`src/rtl/monitor_cmd_ctrl_pkg.sv`:
```
// Shared types, ASCII constants and the hex decode helper for the UART monitor command controller.
package monitor_pkg;

   typedef enum logic [3:0] {
      IDLE   = 4'd0,
      G_ADR  = 4'd1,
      G_RUN  = 4'd2,
      W_ADR  = 4'd3,
      W_DAT  = 4'd4,
      R_STA  = 4'd5,
      R_END  = 4'd6,
      R_DUMP = 4'd7,
      T_RUN  = 4'd8,
      S_RUN  = 4'd9
   } mon_state_t;

   localparam logic [7:0] CH_SP = 8'h20;
   localparam logic [7:0] CH_CR = 8'h0d;
   localparam logic [7:0] CH_G  = 8'h67;
   localparam logic [7:0] CH_W  = 8'h77;
   localparam logic [7:0] CH_R  = 8'h72;
   localparam logic [7:0] CH_T  = 8'h74;
   localparam logic [7:0] CH_S  = 8'h73;
   localparam logic [7:0] CH_Q  = 8'h71;

   // One-cycle strobes towards the monitor datapath
   typedef struct packed {
      logic cpu_start;
      logic write_address_set;
      logic write_data_en;
      logic read_start_set;
      logic read_end_set;
      logic read_stop;
      logic start_trush;
      logic start_step;
      logic quit_cmd;
      logic crlf_in;
      logic cmd_err;
   } mon_pulse_t;

   // Returns {valid, nibble}; accepts 0-9, a-f and A-F
   function automatic logic [4:0] hex_nibble(input logic [7:0] c);
      logic [4:0] r;
      r = 5'd0;
      if (c >= 8'h30 && c <= 8'h39)      r = {1'b1, 4'(c - 8'h30)};
      else if (c >= 8'h61 && c <= 8'h66) r = {1'b1, 4'(c - 8'h57)};
      else if (c >= 8'h41 && c <= 8'h46) r = {1'b1, 4'(c - 8'h37)};
      return r;
   endfunction

endpackage

```
`src/rtl/monitor_cmd_ctrl_if.sv`:
```
// Character input, busy flags and command strobes between the UART side and the command controller.
interface monitor_cmd_ctrl_if #(
   parameter int unsigned ADR_W = 8,
   parameter int unsigned DAT_W = 8
);
   logic [7:0]       rout;
   logic             rout_en;
   logic             dump_running;
   logic             trush_running;
   logic             cpu_running;
   logic [ADR_W-1:0] adr_out;
   logic [DAT_W-1:0] dat_out;
   logic             cpu_start;
   logic             write_address_set;
   logic             write_data_en;
   logic             read_start_set;
   logic             read_end_set;
   logic             read_stop;
   logic             start_trush;
   logic             start_step;
   logic             quit_cmd;
   logic             crlf_in;
   logic             cmd_err;

   modport master (
      output rout, rout_en, dump_running, trush_running, cpu_running,
      input  adr_out, dat_out, cpu_start, write_address_set, write_data_en,
             read_start_set, read_end_set, read_stop, start_trush, start_step,
             quit_cmd, crlf_in, cmd_err
   );

   modport slave (
      input  rout, rout_en, dump_running, trush_running, cpu_running,
      output adr_out, dat_out, cpu_start, write_address_set, write_data_en,
             read_start_set, read_end_set, read_stop, start_trush, start_step,
             quit_cmd, crlf_in, cmd_err
   );
endinterface

```
`src/rtl/monitor_cmd_ctrl_hex_token_acc.sv`:
```
// Hex token accumulator: shifts in nibbles up to a per-field digit limit and flags the digit that would exceed it.
module hex_token_acc #(
   parameter int unsigned ACC_W = 8,
   localparam int unsigned NDIG_W = $clog2(ACC_W / 4 + 1)
) (
   input  logic              clk,
   input  logic              rst_n,
   input  logic              dig_en,
   input  logic [3:0]        nibble,
   input  logic              clr,
   input  logic [NDIG_W-1:0] limit,
   output logic [ACC_W-1:0]  acc,
   output logic [NDIG_W-1:0] ndig,
   output logic              ovf_c
);

   assign ovf_c = dig_en && (ndig >= limit);

   // Clear wins over a digit so a rejected digit never lands in the next token
   always_ff @(posedge clk or negedge rst_n) begin
      if (!rst_n) begin
         acc  <= '0;
         ndig <= '0;
      end else if (clr) begin
         acc  <= '0;
         ndig <= '0;
      end else if (dig_en && !ovf_c) begin
         acc  <= ACC_W'({acc, nibble});
         ndig <= ndig + NDIG_W'(1);
      end
   end

endmodule

```
`src/rtl/monitor_cmd_ctrl.sv`:
```
// UART monitor command parser: registers each received character, then decodes it into
// state changes and one-cycle strobes on the following edge.
module monitor_cmd_ctrl
   import monitor_pkg::*;
#(
   parameter int unsigned ADR_W = 8,
   parameter int unsigned DAT_W = 8
) (
   input  logic              clk,
   input  logic              rst_n,
   monitor_cmd_ctrl_if.slave bus
);

   localparam int unsigned ACC_W  = (ADR_W > DAT_W) ? ADR_W : DAT_W;
   localparam int unsigned NDIG_W = $clog2(ACC_W / 4 + 1);
   localparam logic [NDIG_W-1:0] ADR_DIGS = NDIG_W'(ADR_W / 4);
   localparam logic [NDIG_W-1:0] DAT_DIGS = NDIG_W'(DAT_W / 4);

   localparam logic [3:0] ST_IDLE   = 4'(IDLE);
   localparam logic [3:0] ST_G_ADR  = 4'(G_ADR);
   localparam logic [3:0] ST_G_RUN  = 4'(G_RUN);
   localparam logic [3:0] ST_W_ADR  = 4'(W_ADR);
   localparam logic [3:0] ST_W_DAT  = 4'(W_DAT);
   localparam logic [3:0] ST_R_STA  = 4'(R_STA);
   localparam logic [3:0] ST_R_END  = 4'(R_END);
   localparam logic [3:0] ST_R_DUMP = 4'(R_DUMP);
   localparam logic [3:0] ST_T_RUN  = 4'(T_RUN);
   localparam logic [3:0] ST_S_RUN  = 4'(S_RUN);

   logic [7:0]       pdata;
   logic             data_en;
   logic [3:0]       state_q, state_d;
   logic [ADR_W-1:0] adr_q, adr_d;
   logic [DAT_W-1:0] dat_q, dat_d;
   mon_pulse_t       pulse_q, pulse_d;

   logic [4:0]        hex_c;
   logic              is_dig, is_sep, is_cr, is_q;
   logic              collecting;
   logic              acc_dig_en, acc_clr, acc_ovf;
   logic [NDIG_W-1:0] acc_limit;
   logic [ACC_W-1:0]  acc;
   logic [NDIG_W-1:0] ndig;

   // Input stage: one character per cycle, no stall
   always_ff @(posedge clk or negedge rst_n) begin
      if (!rst_n) begin
         pdata   <= '0;
         data_en <= 1'b0;
      end else begin
         pdata   <= bus.rout;
         data_en <= bus.rout_en;
      end
   end

   assign hex_c  = hex_nibble(pdata);
   assign is_dig = data_en && hex_c[4];
   assign is_cr  = data_en && (pdata == CH_CR);
   assign is_sep = data_en && ((pdata == CH_SP) || (pdata == CH_CR));
   assign is_q   = data_en && (pdata == CH_Q);

   assign collecting = state_q inside {ST_G_ADR, ST_W_ADR, ST_W_DAT, ST_R_STA, ST_R_END};
   assign acc_limit  = (state_q == ST_W_DAT) ? DAT_DIGS : ADR_DIGS;
   assign acc_dig_en = collecting && is_dig;

   hex_token_acc #(.ACC_W(ACC_W)) u_acc (
      .clk    (clk),
      .rst_n  (rst_n),
      .dig_en (acc_dig_en),
      .nibble (hex_c[3:0]),
      .clr    (acc_clr),
      .limit  (acc_limit),
      .acc    (acc),
      .ndig   (ndig),
      .ovf_c  (acc_ovf)
   );

   // Next state, token completion and strobes for the decoded character
   always_comb begin
      state_d         = state_q;
      adr_d           = adr_q;
      dat_d           = dat_q;
      pulse_d         = '0;
      acc_clr         = 1'b0;
      pulse_d.crlf_in = is_cr;

      if (is_q) begin
         state_d          = ST_IDLE;
         acc_clr          = 1'b1;
         pulse_d.quit_cmd = 1'b1;
         if (state_q == ST_R_DUMP) pulse_d.read_stop = 1'b1;
         if (state_q == ST_IDLE)   pulse_d.crlf_in   = 1'b1;
      end else begin
         case (state_q)
            ST_IDLE: begin
               if (data_en) begin
                  case (pdata)
                     CH_G: state_d = ST_G_ADR;
                     CH_W: state_d = ST_W_ADR;
                     CH_R: state_d = ST_R_STA;
                     CH_T: begin
                        state_d             = ST_T_RUN;
                        pulse_d.start_trush = 1'b1;
                        pulse_d.crlf_in     = 1'b1;
                     end
                     CH_S: begin
                        state_d            = ST_S_RUN;
                        pulse_d.start_step = 1'b1;
                        pulse_d.crlf_in    = 1'b1;
                     end
                     default: ;
                  endcase
               end
            end
            ST_G_ADR, ST_W_ADR, ST_W_DAT, ST_R_STA, ST_R_END: begin
               if (acc_ovf || (data_en && !hex_c[4] && !is_sep)) begin
                  state_d         = ST_IDLE;
                  acc_clr         = 1'b1;
                  pulse_d.cmd_err = 1'b1;
                  pulse_d.crlf_in = 1'b1;
               end else if (is_sep && (ndig != '0)) begin
                  acc_clr = 1'b1;
                  case (state_q)
                     ST_G_ADR: begin
                        adr_d             = ADR_W'(acc);
                        pulse_d.cpu_start = 1'b1;
                        pulse_d.crlf_in   = 1'b1;
                        state_d           = ST_G_RUN;
                     end
                     ST_W_ADR: begin
                        adr_d                     = ADR_W'(acc);
                        pulse_d.write_address_set = 1'b1;
                        pulse_d.crlf_in           = 1'b1;
                        state_d                   = ST_W_DAT;
                     end
                     ST_W_DAT: begin
                        dat_d                 = DAT_W'(acc);
                        pulse_d.write_data_en = 1'b1;
                     end
                     ST_R_STA: begin
                        adr_d                  = ADR_W'(acc);
                        pulse_d.read_start_set = 1'b1;
                        state_d                = ST_R_END;
                     end
                     ST_R_END: begin
                        adr_d                = ADR_W'(acc);
                        pulse_d.read_end_set = 1'b1;
                        pulse_d.crlf_in      = 1'b1;
                        state_d              = ST_R_DUMP;
                     end
                     default: ;
                  endcase
               end
            end
            ST_G_RUN:  ;
            ST_R_DUMP: if (!bus.dump_running)  state_d = ST_IDLE;
            ST_T_RUN:  if (!bus.trush_running) state_d = ST_IDLE;
            ST_S_RUN:  if (!bus.cpu_running)   state_d = ST_IDLE;
            default:   state_d = ST_IDLE;
         endcase
      end
   end

   always_ff @(posedge clk or negedge rst_n) begin
      if (!rst_n) begin
         state_q <= ST_IDLE;
         adr_q   <= '0;
         dat_q   <= '0;
         pulse_q <= '0;
      end else begin
         state_q <= state_d;
         adr_q   <= adr_d;
         dat_q   <= dat_d;
         pulse_q <= pulse_d;
      end
   end

   assign bus.adr_out           = adr_q;
   assign bus.dat_out           = dat_q;
   assign bus.cpu_start         = pulse_q.cpu_start;
   assign bus.write_address_set = pulse_q.write_address_set;
   assign bus.write_data_en     = pulse_q.write_data_en;
   assign bus.read_start_set    = pulse_q.read_start_set;
   assign bus.read_end_set      = pulse_q.read_end_set;
   assign bus.read_stop         = pulse_q.read_stop;
   assign bus.start_trush       = pulse_q.start_trush;
   assign bus.start_step        = pulse_q.start_step;
   assign bus.quit_cmd          = pulse_q.quit_cmd;
   assign bus.crlf_in           = pulse_q.crlf_in;
   assign bus.cmd_err           = pulse_q.cmd_err;

endmodule

```
`src/flat_wrapper.sv`:
```
// flat-port wrapper written by rule: the top's interface ports become plain ports
module monitor_cmd_ctrl_flat import monitor_pkg::*;
#(
   parameter int unsigned ADR_W = 8,
   parameter int unsigned DAT_W = 8
)
  (clk, rst_n, bus_rout, bus_rout_en, bus_dump_running, bus_trush_running, bus_cpu_running, bus_adr_out, bus_dat_out, bus_cpu_start, bus_write_address_set, bus_write_data_en, bus_read_start_set, bus_read_end_set, bus_read_stop, bus_start_trush, bus_start_step, bus_quit_cmd, bus_crlf_in, bus_cmd_err);
  monitor_cmd_ctrl_if #(.ADR_W(ADR_W), .DAT_W(DAT_W)) bus_i ();
  input  logic clk;
  input  logic rst_n;
  input wire logic [$bits(bus_i.rout)-1:0] bus_rout;
  input wire logic [$bits(bus_i.rout_en)-1:0] bus_rout_en;
  input wire logic [$bits(bus_i.dump_running)-1:0] bus_dump_running;
  input wire logic [$bits(bus_i.trush_running)-1:0] bus_trush_running;
  input wire logic [$bits(bus_i.cpu_running)-1:0] bus_cpu_running;
  output wire logic [$bits(bus_i.adr_out)-1:0] bus_adr_out;
  output wire logic [$bits(bus_i.dat_out)-1:0] bus_dat_out;
  output wire logic [$bits(bus_i.cpu_start)-1:0] bus_cpu_start;
  output wire logic [$bits(bus_i.write_address_set)-1:0] bus_write_address_set;
  output wire logic [$bits(bus_i.write_data_en)-1:0] bus_write_data_en;
  output wire logic [$bits(bus_i.read_start_set)-1:0] bus_read_start_set;
  output wire logic [$bits(bus_i.read_end_set)-1:0] bus_read_end_set;
  output wire logic [$bits(bus_i.read_stop)-1:0] bus_read_stop;
  output wire logic [$bits(bus_i.start_trush)-1:0] bus_start_trush;
  output wire logic [$bits(bus_i.start_step)-1:0] bus_start_step;
  output wire logic [$bits(bus_i.quit_cmd)-1:0] bus_quit_cmd;
  output wire logic [$bits(bus_i.crlf_in)-1:0] bus_crlf_in;
  output wire logic [$bits(bus_i.cmd_err)-1:0] bus_cmd_err;
  assign bus_i.rout = bus_rout;
  assign bus_i.rout_en = bus_rout_en;
  assign bus_i.dump_running = bus_dump_running;
  assign bus_i.trush_running = bus_trush_running;
  assign bus_i.cpu_running = bus_cpu_running;
  assign bus_adr_out = bus_i.adr_out;
  assign bus_dat_out = bus_i.dat_out;
  assign bus_cpu_start = bus_i.cpu_start;
  assign bus_write_address_set = bus_i.write_address_set;
  assign bus_write_data_en = bus_i.write_data_en;
  assign bus_read_start_set = bus_i.read_start_set;
  assign bus_read_end_set = bus_i.read_end_set;
  assign bus_read_stop = bus_i.read_stop;
  assign bus_start_trush = bus_i.start_trush;
  assign bus_start_step = bus_i.start_step;
  assign bus_quit_cmd = bus_i.quit_cmd;
  assign bus_crlf_in = bus_i.crlf_in;
  assign bus_cmd_err = bus_i.cmd_err;
  monitor_cmd_ctrl #(.ADR_W(ADR_W), .DAT_W(DAT_W)) u_core (.clk(clk), .rst_n(rst_n), .bus(bus_i));
endmodule
```
`config.mk`:
```
export PLATFORM = ihp-sg13g2
export DESIGN_NAME = monitor_cmd_ctrl_flat
export DESIGN_NICKNAME = d
export VERILOG_FILES = /design/src/rtl/monitor_cmd_ctrl_pkg.sv /design/src/rtl/monitor_cmd_ctrl_if.sv /design/src/rtl/monitor_cmd_ctrl_hex_token_acc.sv /design/src/rtl/monitor_cmd_ctrl.sv /design/src/flat_wrapper.sv
export SDC_FILE = /design/constraint.sdc
export NUM_CORES = 1
export LEC_CHECK = 0
export BUFFER_PORTS_ARGS = -buffer_cell sg13g2_buf_2
export CORE_MARGIN = 20
export CORE_UTILIZATION = 61
export CTS_CLUSTER_SIZE = 7
export DETAILED_ROUTE_END_ITERATION = 8
export HOLD_SLACK_MARGIN = 0.15
export PLACE_DENSITY = 0.87
export SETUP_SLACK_MARGIN = 0.1
export SYNTH_ARGS = -nofsm -noshare
export SYNTH_HDL_FRONTEND = slang
export SYNTH_HIERARCHICAL = 1
export SYNTH_SLANG_ARGS = --single-unit
```
`constraint.sdc`:
```
create_clock -name clk -period 5 [get_ports clk]
set_input_delay 0.25 -clock clk [delete_from_list [all_inputs] [get_ports clk]]
set_output_delay 0.25 -clock clk [all_outputs]
set_load 0.1 [all_outputs]
```
== After elaboration in Yosys (flattened, before gate mapping) ==
Cells that the tools add are included.

* Register bits: 50
* Bits in latches: 0
* Bits in writable memories: 0
* Bits in read-only memories: 0
* Input port bits: 14
* Logic and storage cells: 134
* Memories: 0

* Add/subtract/negate cells: 4
* Multiply operators: 0
* Divide/modulo/power cells: 0
* $lt $le $gt $ge: 7
* Equal/unequal tests: 25
* Shifts and indexed selects: 0
* Mux-type cells: 49
* Bitwise operators: 2
* Reduce and logical (&&, ||, !) cells: 29

{| class="wikitable"
|+ Operators by type and width
! operator !! number
|-
| equality test 8 x 7 -> 1 bit (second input constant) || 6
|-
| 2-to-1 mux 5 bit || 7
|-
| 2-to-1 mux 4 bit || 7
|-
| 2-to-1 mux 1 bit || 24
|-
| case mux 4 bit (6 select lines) || 1
|-
| case mux 4 bit (5 select lines) || 1
|-
| equality test 4 x 3 -> 1 bit (second input constant) || 4
|-
| greater-or-equal comparator 8 x 7 -> 1 bit (second input constant) || 2
|-
| <= comparator 8 x 7 -> 1 bit (second input constant) || 2
|-
| 2-to-1 mux 8 bit || 2
|-
| case mux 4 bit (4 select lines) || 1
|-
| logical AND 1 bit || 13
|-
| 2-to-1 mux 2 bit || 5
|-
| AND reduction 5 bit || 2
|-
| inequality test 3 x 2 -> 1 bit (second input constant) || 3
|-
| equality test 4 x 2 -> 1 bit (second input constant) || 2
|-
| equality test 4 bit (second input constant) || 2
|-
| equality test 8 x 4 -> 1 bit (second input constant) || 1
|-
| equality test 8 x 6 -> 1 bit (second input constant) || 1
|-
| greater-or-equal comparator 8 x 6 -> 1 bit (second input constant) || 1
|-
| <= comparator 8 x 6 -> 1 bit (second input constant) || 1
|-
| AND reduction 8 bit || 1
|-
| subtractor 4 x 3 -> 4 bit (second input constant) || 2
|-
| inequality test 7 x 1 -> 1 bit (second input constant) || 1
|-
| 19 further kinds || 24
|}

== Logic depth before layout (Yosys ltp) ==
Gate-level depths: netlist of the first run.

* Depth after elaboration: 13
* Gate-level depth with buffers: 15
* Gate-level depth less buffers: 12

== Hierarchy ==
Netlist of the first run, hierarchy kept.

{| class="wikitable"
|+ By module, submodules not included
! module !! instances !! cells each !! area each (µm²) !! seq. area each (µm²)
|-
| monitor_cmd_ctrl || 1 || 192 || 3661.2 || 1959.6
|-
| hex_token_acc || 1 || 54 || 925.3 || 489.9
|}

== Least setup slack after synthesis of the first run ==
OpenSTA, ideal clock, no wires.

* Kind: reg-to-reg
* Start: register u_core.pdata[7]
* End: register u_core.u_acc.ndig[0]
* Setup time: 0.117 ns
* Arrival: 1.665 ns
* Path slack: 3.218 ns
* Cell stages (with the launch flop): 15
* Clock period less this slack: 1.782 ns
* Cell sequence: dfrbpq_1 nand2b_2 nor4_2 a21o_2 and3_1 buf_8 inv_2 nor2_1 inv_1 o21ai_1 nand2b_1 a21o_1 buf_1 a21oi_1 and2_1

* Cells in the longest elaborated chain, start to end: 13
* Elaborated cells on any way between the ends: 35

{| class="wikitable"
|+ Ends and longest elaborated chain
! item !! line !! RTL
|-
| start, declared || monitor_cmd_ctrl.sv:30 || <nowiki>logic [7:0] pdata;</nowiki>
|-
| start signal, assigned || monitor_cmd_ctrl.sv:51 || <nowiki>pdata <= bus.rout;</nowiki>
|-
| greater-or-equal comparator 8 x 7 -> 1 bit / <= comparator 8 x 7 -> 1 bit (equally long branches) || monitor_cmd_ctrl_pkg.sv:47 || <nowiki>else if (c >= 8'h41 && c <= 8'h46) r = {1'b1, 4'(c - 8'h37)};</nowiki>
|-
| logical AND 1 bit || monitor_cmd_ctrl_pkg.sv:47 ||
|-
| 2-to-1 mux 5 bit || monitor_cmd_ctrl_pkg.sv:47 ||
|-
| 2-to-1 mux 5 bit || monitor_cmd_ctrl_pkg.sv:46 || <nowiki>else if (c >= 8'h61 && c <= 8'h66) r = {1'b1, 4'(c - 8'h57)};</nowiki>
|-
| 2-to-1 mux 5 bit * || monitor_cmd_ctrl_pkg.sv:45 || <nowiki>if (c >= 8'h30 && c <= 8'h39) r = {1'b1, 4'(c - 8'h30)};</nowiki>
|-
| logical AND 1 bit * || monitor_cmd_ctrl.sv:57 || <nowiki>assign is_dig = data_en && hex_c[4];</nowiki>
|-
| logical AND 1 bit * || monitor_cmd_ctrl.sv:64 || <nowiki>assign acc_dig_en = collecting && is_dig;</nowiki>
|-
| net u_core.acc_dig_en || monitor_cmd_ctrl.sv:40 || <nowiki>logic acc_dig_en, acc_clr, acc_ovf;</nowiki>
|-
| logical AND 1 bit * || monitor_cmd_ctrl_hex_token_acc.sv:17 || <nowiki>assign ovf_c = dig_en && (ndig >= limit);</nowiki>
|-
| net u_core.acc_ovf || monitor_cmd_ctrl.sv:40 ||
|-
| logical OR 1 bit * || monitor_cmd_ctrl.sv:116 || <nowiki>if (acc_ovf || (data_en && !hex_c[4] && !is_sep)) begin</nowiki>
|-
| 2-to-1 mux 1 bit * || monitor_cmd_ctrl.sv:116 ||
|-
| 2-to-1 mux 1 bit * || monitor_cmd_ctrl.sv:94 || <nowiki>case (state_q)</nowiki>
|-
| 2-to-1 mux 1 bit * || monitor_cmd_ctrl.sv:87 || <nowiki>if (is_q) begin</nowiki>
|-
| net u_core.acc_clr || monitor_cmd_ctrl.sv:40 ||
|-
| 2-to-1 mux 2 bit / nonzero test 2 bit (equally long branches) || -- ||
|-
| end signal, assigned || monitor_cmd_ctrl_hex_token_acc.sv:29 || <nowiki>ndig <= ndig + NDIG_W'(1);</nowiki>
|-
| end, declared || monitor_cmd_ctrl_hex_token_acc.sv:13 || <nowiki>output logic [NDIG_W-1:0] ndig,</nowiki>
|}

Mark *: on every way through the listed nets, which the timed path passes. The rest lies on a longest branch.
A chain may end at the register's enable or synchronous reset.

== Worst setup path after layout of the first run ==
* Start: register u_core.state_q[2]
* End: register u_core.u_acc.acc[5]

* Cells in the longest elaborated chain, start to end: 9
* Elaborated cells on any way between the ends: 17

{| class="wikitable"
|+ Ends and longest elaborated chain
! item !! line !! RTL
|-
| start, declared || monitor_cmd_ctrl.sv:32 || <nowiki>logic [3:0] state_q, state_d;</nowiki>
|-
| start signal, assigned || monitor_cmd_ctrl.sv:171 || <nowiki>state_q <= state_d;</nowiki>
|-
| equality test 4 x 1 -> 1 bit, or another cell as far along || monitor_cmd_ctrl.sv:62 || <nowiki>assign collecting = state_q inside {ST_G_ADR, ST_W_ADR, ST_W_DAT, ST_R_STA, ST_R_END};</nowiki>
|-
| nonzero test 5 bit * || monitor_cmd_ctrl.sv:62 ||
|-
| logical AND 1 bit * || monitor_cmd_ctrl.sv:64 ||
|-
| net u_core.acc_dig_en || monitor_cmd_ctrl.sv:40 ||
|-
| logical AND 1 bit * || monitor_cmd_ctrl_hex_token_acc.sv:17 ||
|-
| net u_core.acc_ovf || monitor_cmd_ctrl.sv:40 ||
|-
| logical OR 1 bit * || monitor_cmd_ctrl.sv:116 ||
|-
| 2-to-1 mux 1 bit * || monitor_cmd_ctrl.sv:116 ||
|-
| 2-to-1 mux 1 bit * || monitor_cmd_ctrl.sv:94 ||
|-
| 2-to-1 mux 1 bit * || monitor_cmd_ctrl.sv:87 ||
|-
| net u_core.acc_clr || monitor_cmd_ctrl.sv:40 ||
|-
| 2-to-1 mux 8 bit / nonzero test 2 bit (equally long branches) || -- ||
|-
| end signal, assigned || monitor_cmd_ctrl_hex_token_acc.sv:28 || <nowiki>acc <= ACC_W'({acc, nibble});</nowiki>
|-
| end, declared || monitor_cmd_ctrl_hex_token_acc.sv:12 || <nowiki>output logic [ACC_W-1:0] acc,</nowiki>
|}

Marks and branches as above.

==> impl_metrics.tcl, run 1 <==
set metrics [dict create \
    arrival_ns 2.09 \
    synth_area_sq_um 4590 \
    track_usage 0.0647 \
    fmax_mhz 504 \
    fin_crit_ns 1.99 \
    synth_xor_xnor_area_share 0.00633 \
    taps 0 \
    finalPower_mw 0.915 \
    ys_seq_area_frac 0.534 \
    final-setup-viol-count 0 \
    antenna_found_initial 0 \
    hold_class "in -> async" \
    grt-ovfl-total 0 \
    drtAntennaViolNets 0 \
    synthTopCellsByArea "dfrbpq_1 (53%), mux2_1 (8.3%), o21ai_1 (4.9%), a21oi_1 (3.2%), nand3_1 (2.6%)" \
    htreeDepth 3 \
    routabilityCongestion 0.505 \
    insertion_delay_ns 0.24 \
    initial_core_util 0.638 \
    die_w_um 127 \
    cts_tree "built" \
    critPathLaunchType "register" \
    yosys.area_share.simple 0.189 \
    worst_slew_pin_slew_ns 0.474 \
    max-vdd-ir-drop_v 0.00112 \
    row_count 22 \
    p_per_area_nw_per_um2 175 \
    cp_data_required_time_ns 5.11 \
    crit_fanout 8 \
    critical_path_class "reg -> reg" \
    rsz0062_at_grt "no" \
    ys.flop_type "dfrbpq_1" \
    path_clk_slew_ns 0.06 \
    ys_types 39 \
    end_kind "register" \
    outcome "finished, final reports clean" \
    synth_compound_area_frac 0.117 \
    cts_setup_buffers 0 \
    port_buffers 40 \
    grt_pass1_wl_um 11600 \
    fin_cells 323 \
    syn_avg_cell_area_sq_um 18.6 \
    grt_pass1_vias 1887 \
    vias 2009 \
    root_buffer "buf_4" \
    drv_slew 0 \
    drc 0 \
    fp.dieH_um 127 \
    hold_viol_final 0 \
    cts_resized 0 \
    grt_max_degree 9 \
    fin_nets 333 \
    filler_cell_count 310 \
    syn_inst 246 \
    setup_tns_ns 0 \
    cts_buffers 9 \
    synth_top_area_frac 0.534 \
    cts_sinks 50 \
    cap_violations 0 \
    period_share 0.397 \
    wl_per_cell_um 22.9 \
    hold_buffers 9 \
    area_growth_pct 13.9 \
    routed_wirelength_um 7410 \
    yosys.area.top_type "dfrbpq_1" \
    drtPass1Iterations 4 \
    ys_seq_elements 50 \
    yosys_warnings 5 \
    diodes 0 \
    clock_skew_ns 0.0135 \
    synth_comb_area_leader "simple AND/OR/NAND/NOR gates" \
    placeableCoreArea_sq_um 7190 \
    clockBufferDepth 2 \
    p_leak_nw 158 \
    first_iter_violations 145 \
    dieArea_sq_um 16100 \
    avgViaCountPerCell 6.22 \
    boundaryPins 41 \
    relSlewSlack 0.811 \
    drive_above_1_share 0.195 \
    drv_fanout 0 \
    place_inst 299 \
    post-route-util 0.727 \
    hpwl_um 5710 \
    post_synth_mux_area_share 0.0874 \
]
## sequential cells by signal, summed over array words and instances (netlist names)
signal,count
u_core/bus.start_step,1
u_core/bus.cpu_start,1
u_core/bus.read_stop,1
u_core/bus.read_start_set,1
u_core/bus.cmd_err,1
u_core/bus.crlf_in,1
u_core/pdata,8
u_core/bus.write_address_set,1
u_core/bus.read_end_set,1
u_core/state_q,4
u_core/data_en,1
u_core/bus.write_data_en,1
u_core/bus.dat_out,8
u_core/bus.start_trush,1
u_core/bus.quit_cmd,1
u_core/u_acc/ndig,2
u_core/u_acc/acc,8
u_core/bus.adr_out,8
## power by group
part	switching [mW]	internal, mW
Sequential	0.0131	0.566
Clock	0.0847	0.0699
Combinational	0.111	0.0710
Total	0.208	0.707
## worst max-delay path, cell delays in order, from the launching register on
cell and delay (ns):
dfrbpq_1 0.20, buf_1 0.15, nand2_1 0.11, nor2_1 0.05, nor3_1 0.21, and3_1 0.21
inv_2 0.04, nor2_1 0.16, inv_1 0.06, o21ai_1 0.13, nand2b_1 0.14, a21o_1 0.15
buf_1 0.18, a21oi_1 0.06
## cells in the mapped netlist (3+ instances only)
cell type  number
or2_1           4
nor2_1         15
inv_1          14
a21oi_1        16
a22oi_1         6
buf_8           4
nand2b_1        5
buf_4           3
and2_1          5
nor3_1          8
dfrbpq_1       50
nand2_1        12
nand3_1        13
nor4_2          3
nor4_1          3
nor2b_1         7
o21ai_1        25
mux2_1         21
## layout make-up
class | instances | area, sq um | area share
sequential | 50 | 2450 | 0.469
clock inverter | 6 | 32.7 | 0.00625
inverter | 15 | 83.5 | 0.0160
clock buffer | 9 | 131 | 0.0250
tie | 7 | 50.8 | 0.00972
timing repair buffer | 68 | 648 | 0.124
multi-input combinational | 168 | 1830 | 0.350
## layer usage
layer	up-vias	routed length [um]	track usage
Metal4	2	318	0.000596
Metal5	-	22	0
Metal2	900	3810	0.173
Metal3	61	3250	0.0955
Metal1	1046	-	-
## final timing paths
| check | slack [ns] | depth (start not counted) | endpoint | startpoint |
|---|---|---|---|---|
| setup reg to reg | 3.01 | 13 | u_core/u_acc/acc[5] | u_core/state_q[2] |
| hold / removal | 0.22 | 1 | u_core/u_acc/ndig[0] | rst_n |
| min in group clk | 0.32 | 1 | u_core/bus.dat_out[3] | u_core/bus.dat_out[3] |
| setup / recovery | 3.01 | 13 | u_core/u_acc/acc[5] | u_core/state_q[2] |
| hold reg to reg | 0.32 | 1 | u_core/bus.dat_out[3] | u_core/bus.dat_out[3] |
| max in group asynchronous | 3.90 | 5 | u_core/bus.read_start_set | rst_n |
## cells by family (layout without fill, tap and decap cells)
logic type,Yosys count,after routing
compound gates,54,54
other cells,2,7
xor+xnor,2,2
simple gates,90,90
flops,50,50
buf+inv,26,98
mux,22,22
## stage by stage
step / hold slack [ns] / worst slack, ns / area [sq um]
finish: 0.221 / 3.01 / 5230
global route: 0.204 / 2.84 / 5230
CTS: 0.216 / 3.06 / 5230
detailed placement: 0.309 / 3.10 / 4920
global placement: 0.309 / 3.16 / 4920
floorplan: 0.282 / 3.22 / 4620
## placed cells by master, fill, tap and decap left out, types with 2 or more instances in the layout
| cell type | synthesis | final |
|---|---|---|
| nand3b_1 | 2 | 2 |
| nor4_2 | 3 | 3 |
| dfrbpq_1 | 50 | 50 |
| o21ai_1 | 25 | 25 |
| buf_2 | 2 | 40 |
| or2_1 | 4 | 4 |
| nor2_2 | 2 | 2 |
| dlygate4sd3_1 | 0 | 9 |
| nor2b_2 | 2 | 2 |
| nand4_1 | 2 | 2 |
| buf_1 | 1 | 19 |
| and3_1 | 2 | 2 |
| a21oi_1 | 16 | 16 |
| nand2b_1 | 5 | 5 |
| nor4_1 | 3 | 3 |
| a21o_1 | 2 | 2 |
| nor2_1 | 15 | 15 |
| nand3_1 | 13 | 13 |
| nor2b_1 | 7 | 7 |
| nor3_1 | 8 | 8 |
| a221oi_1 | 2 | 2 |
| xnor2_1 | 2 | 2 |
| inv_1 | 14 | 20 |
| nand2_1 | 12 | 12 |
| tielo | 1 | 3 |
| nand2b_2 | 2 | 2 |
| buf_4 | 3 | 9 |
| a22oi_1 | 6 | 6 |
| a21o_2 | 2 | 2 |
| mux2_1 | 21 | 21 |
| and2_1 | 5 | 5 |
| tiehi | 1 | 4 |
No activity file was read; power rests on OpenSTA's default activity.
==> run 2: changes to the inputs <==
Settings changed: ABC_AREA from default to 1, CORE_UTILIZATION 61 to 57, PLACE_DENSITY 0.87 to 0.82.
Clock period 5 ns to 1.95 ns, I/O delays scaled along.
==> run 2 against run 1 <==
Power rose to 2.8 times the previous value. Via count rose by 4.7%. Final cell count rose by 16%. Core utilization fell by 0.25 points. Critical endpoint is now u_core/u_acc/acc[3].
==> impl_metrics.tcl, run 2 <==
set metrics [dict create \
    area_growth_pct 17.8 \
    fp.dieH_um 129 \
    crit_path_frequent_cell "inv_2" \
    htreeDepth 3 \
    grt_pass1_wl_um 12400 \
    ys_seq_elements 50 \
    intPower_mw 1.88 \
    ys_types 30 \
    ys_seq_area_frac 0.539 \
    vias 2104 \
    dieArea_sq_um 16700 \
    arrival_ns 1.90 \
    cap_violations 0 \
    final_cell_mix "nand2_1 (55), dfrbpq_1 (47), buf_2 (41), inv_1 (36), nand3_1 (31)" \
    yosys.area.top_type "dfrbpq_1" \
    cts_buffers 9 \
    avgViaCountPerCell 5.61 \
    fmax_mhz 559 \
    track_usage 0.0667 \
    routabilityCongestion 0.490 \
    max-vdd-ir-drop_v 0.00982 \
    outcome "finished, final reports clean" \
    synth.most_common_cell "nand2_1" \
    taps 0 \
    hold_class "reg -> reg" \
    final_common_cell "nand2_1" \
    cts_tree "built" \
    syn_inst 287 \
    critPathMaxStageDelay_ns 0.21 \
    synthTopCellsByArea "dfrbpq_1 (54%), nand2_1 (8.8%), nand3_1 (6.2%), o21ai_1 (4.0%), inv_1 (4.0%)" \
    die_w_um 129 \
    metal2_length_um 4080 \
    placeableCoreArea_sq_um 7380 \
    critical_path_class "reg -> reg" \
    fin_hold_ws_ns 0.292 \
    grt_pass1_vias 2123 \
    p_sw_frac 0.264 \
    hold_viol_final 0 \
    fin_nets 385 \
    end_kind "register" \
    cpMaxStageDelayCell "dfrbpq_2" \
    place_inst 341 \
    port_buffers 40 \
    clockBufferDepth 2 \
    synthTopCellsByCount "nand2_1 (55), dfrbpq_1 (50), inv_1 (33)" \
    path_clk_slew_ns 0.05 \
    filler_cell_count 342 \
    cts_sinks 50 \
    ys.flop_type "dfrbpq_1" \
    grt-ovfl-total 0 \
    crit_fanout 7 \
    setup_tns_ns 0 \
    clock_skew_ns 0.00471 \
    fin_cells 375 \
    drtPass1Iterations 4 \
    drc 0 \
    crit_chain "nand2b_2 -> nand3b_1 -> nand3_1 -> inv_2 -> nor3_2 -> inv_2 -> a21oi_2 -> nand2_2 -> inv_1 -> inv_1 -> nand3_1 -> a21o_1 -> inv_2 -> buf_4 -> nand2_1 -> nor2b_1 -> a21oi_1" \
    hpwl_um 5800 \
    switchingPower_mw 0.674 \
    boundaryPins 41 \
    fin_crit_ns 1.79 \
    routed_wirelength_um 7750 \
    diodes 0 \
    cp_data_required_time_ns 2.06 \
    worst_slew_pin_slew_ns 0.221 \
    drtAntennaViolNets 0 \
    insertion_delay_ns 0.23 \
    synth_top_area_frac 0.539 \
    drv_slew 0 \
    synth_area_sq_um 4550 \
    syn_avg_cell_area_sq_um 15.8 \
    critPathLaunchType "register" \
    rsz0062_at_grt "no" \
    sequentialPowerShare 0.605 \
    yosys_warnings 5 \
    drv_fanout 0 \
    grt_max_degree 9 \
    period_share 0.918 \
    antenna_found_initial 0 \
    combPwrFrac 0.238 \
    drive_above_1_share 0.240 \
    p_leak_nw 159 \
    pwr-share-clk 0.158 \
    final-setup-viol-count 0 \
    metal3_length_um 3500 \
    wl_metal4_um 169 \
    p_per_area_nw_per_um2 477 \
    initial_core_util 0.615 \
    root_buffer "buf_4" \
    wl_per_cell_um 20.7 \
    relSlewSlack 0.912 \
    first_iter_violations 114 \
    row_count 22 \
]
==> run 2: cell count changes in the layout (fill, tap and decap cells not counted), sizes merged, moves of 5 or more <==
cell,delta
a21oi,-9
a22oi,-5
and2,-5
buf,+9
inv,+26
mux2,-22
nand2,+49
nand3,+18
nor2,+7
o21ai,-5
==> run 2: final cells by class <==
| class | instances | area, sq um | area share |
|---|---|---|---|
| inverters | 41 | 243 | 0.0454 |
| multi-input cells | 188 | 1730 | 0.323 |
| flip-flops and latches | 50 | 2450 | 0.459 |
| tie cells | 3 | 21.8 | 0.00407 |
| clock inverters | 6 | 32.7 | 0.00610 |
| repair buffers | 78 | 738 | 0.138 |
| clock buffers | 9 | 131 | 0.0244 |
==> run 2: final timing paths <==
path                                       start  slack (ns)               endpoint  cells past startpoint
max in group asynchronous                  rst_n        1.02      u_core/state_q[3]                      4
max reg2reg                    u_core/state_q[3]        0.16    u_core/u_acc/acc[3]                     17
min                        u_core/bus.dat_out[0]        0.29  u_core/bus.dat_out[0]                      2
max                            u_core/state_q[3]        0.16    u_core/u_acc/acc[3]                     17
min in group asynchronous                  rst_n        0.43    u_core/u_acc/acc[7]                      2
min reg2reg                u_core/bus.dat_out[0]        0.29  u_core/bus.dat_out[0]                      2
==> run 2: cell families (layout without fill, tap and decap cells) <==
family	Yosys count	in the layout	synth area share
buf+inv	47	134	0.0842
xor+xnor	1	1	0.00319
flops	50	50	0.539
other cells	2	3	0.00319
compound gates	32	32	0.0679
simple gates	155	155	0.303
==> run 2: critical path, delay by kind of cell, from the launching register on <==
kind                   cells  cell delay [ns]
DFF                        1             0.21
AOI/OAI and AO/OA          3             0.23
and+or+nand+nor            8             0.84
buffers and inverters      6             0.40
==> run 2: power by group through the flow <==
| stage | Combinational [mW] | Sequential, mW | Clock [mW] |
|---|---|---|---|
| 2_1_floorplan | 0.336 | 1.66 | 0 |
| 3_3_place_gp | 0.547 | 1.55 | 0 |
| 3_5_place_dp | 0.555 | 1.56 | 0 |
| 4_1_cts | 0.574 | 1.54 | 0.417 |
| 5_1_grt | 0.666 | 1.55 | 0.454 |
| 6_report | 0.607 | 1.54 | 0.402 |
==> run 2: metrics by stage <==
step	utilization	worst slack [ns]	total power, mW	instance area [sq um]
after floorplan	-	0.153	1.99	4570
after global placement	0.668	0.187	2.10	4930
after detailed placement	0.668	0.0704	2.11	4930
after CTS	0.714	0.116	2.53	5270
after global routing	0.725	0.0430	2.67	5350
final	0.725	0.160	2.55	5350
==> run 2: per-layer routing <==
metal   share of wire  global-route usage
Metal2           0.53               0.165
Metal3           0.45               0.108
Metal4          0.022                   0
Metal5              0                   0
==> run 2: repair_timing <==
action                                 CTS  global route
setup endpoints to repair                6            31
endpoints found under the hold margin   10             0
resized for setup                        1             8
cloned                                   0             0
setup buffers                            1             8
hold buffers                            10             0
pin swaps                                1             4
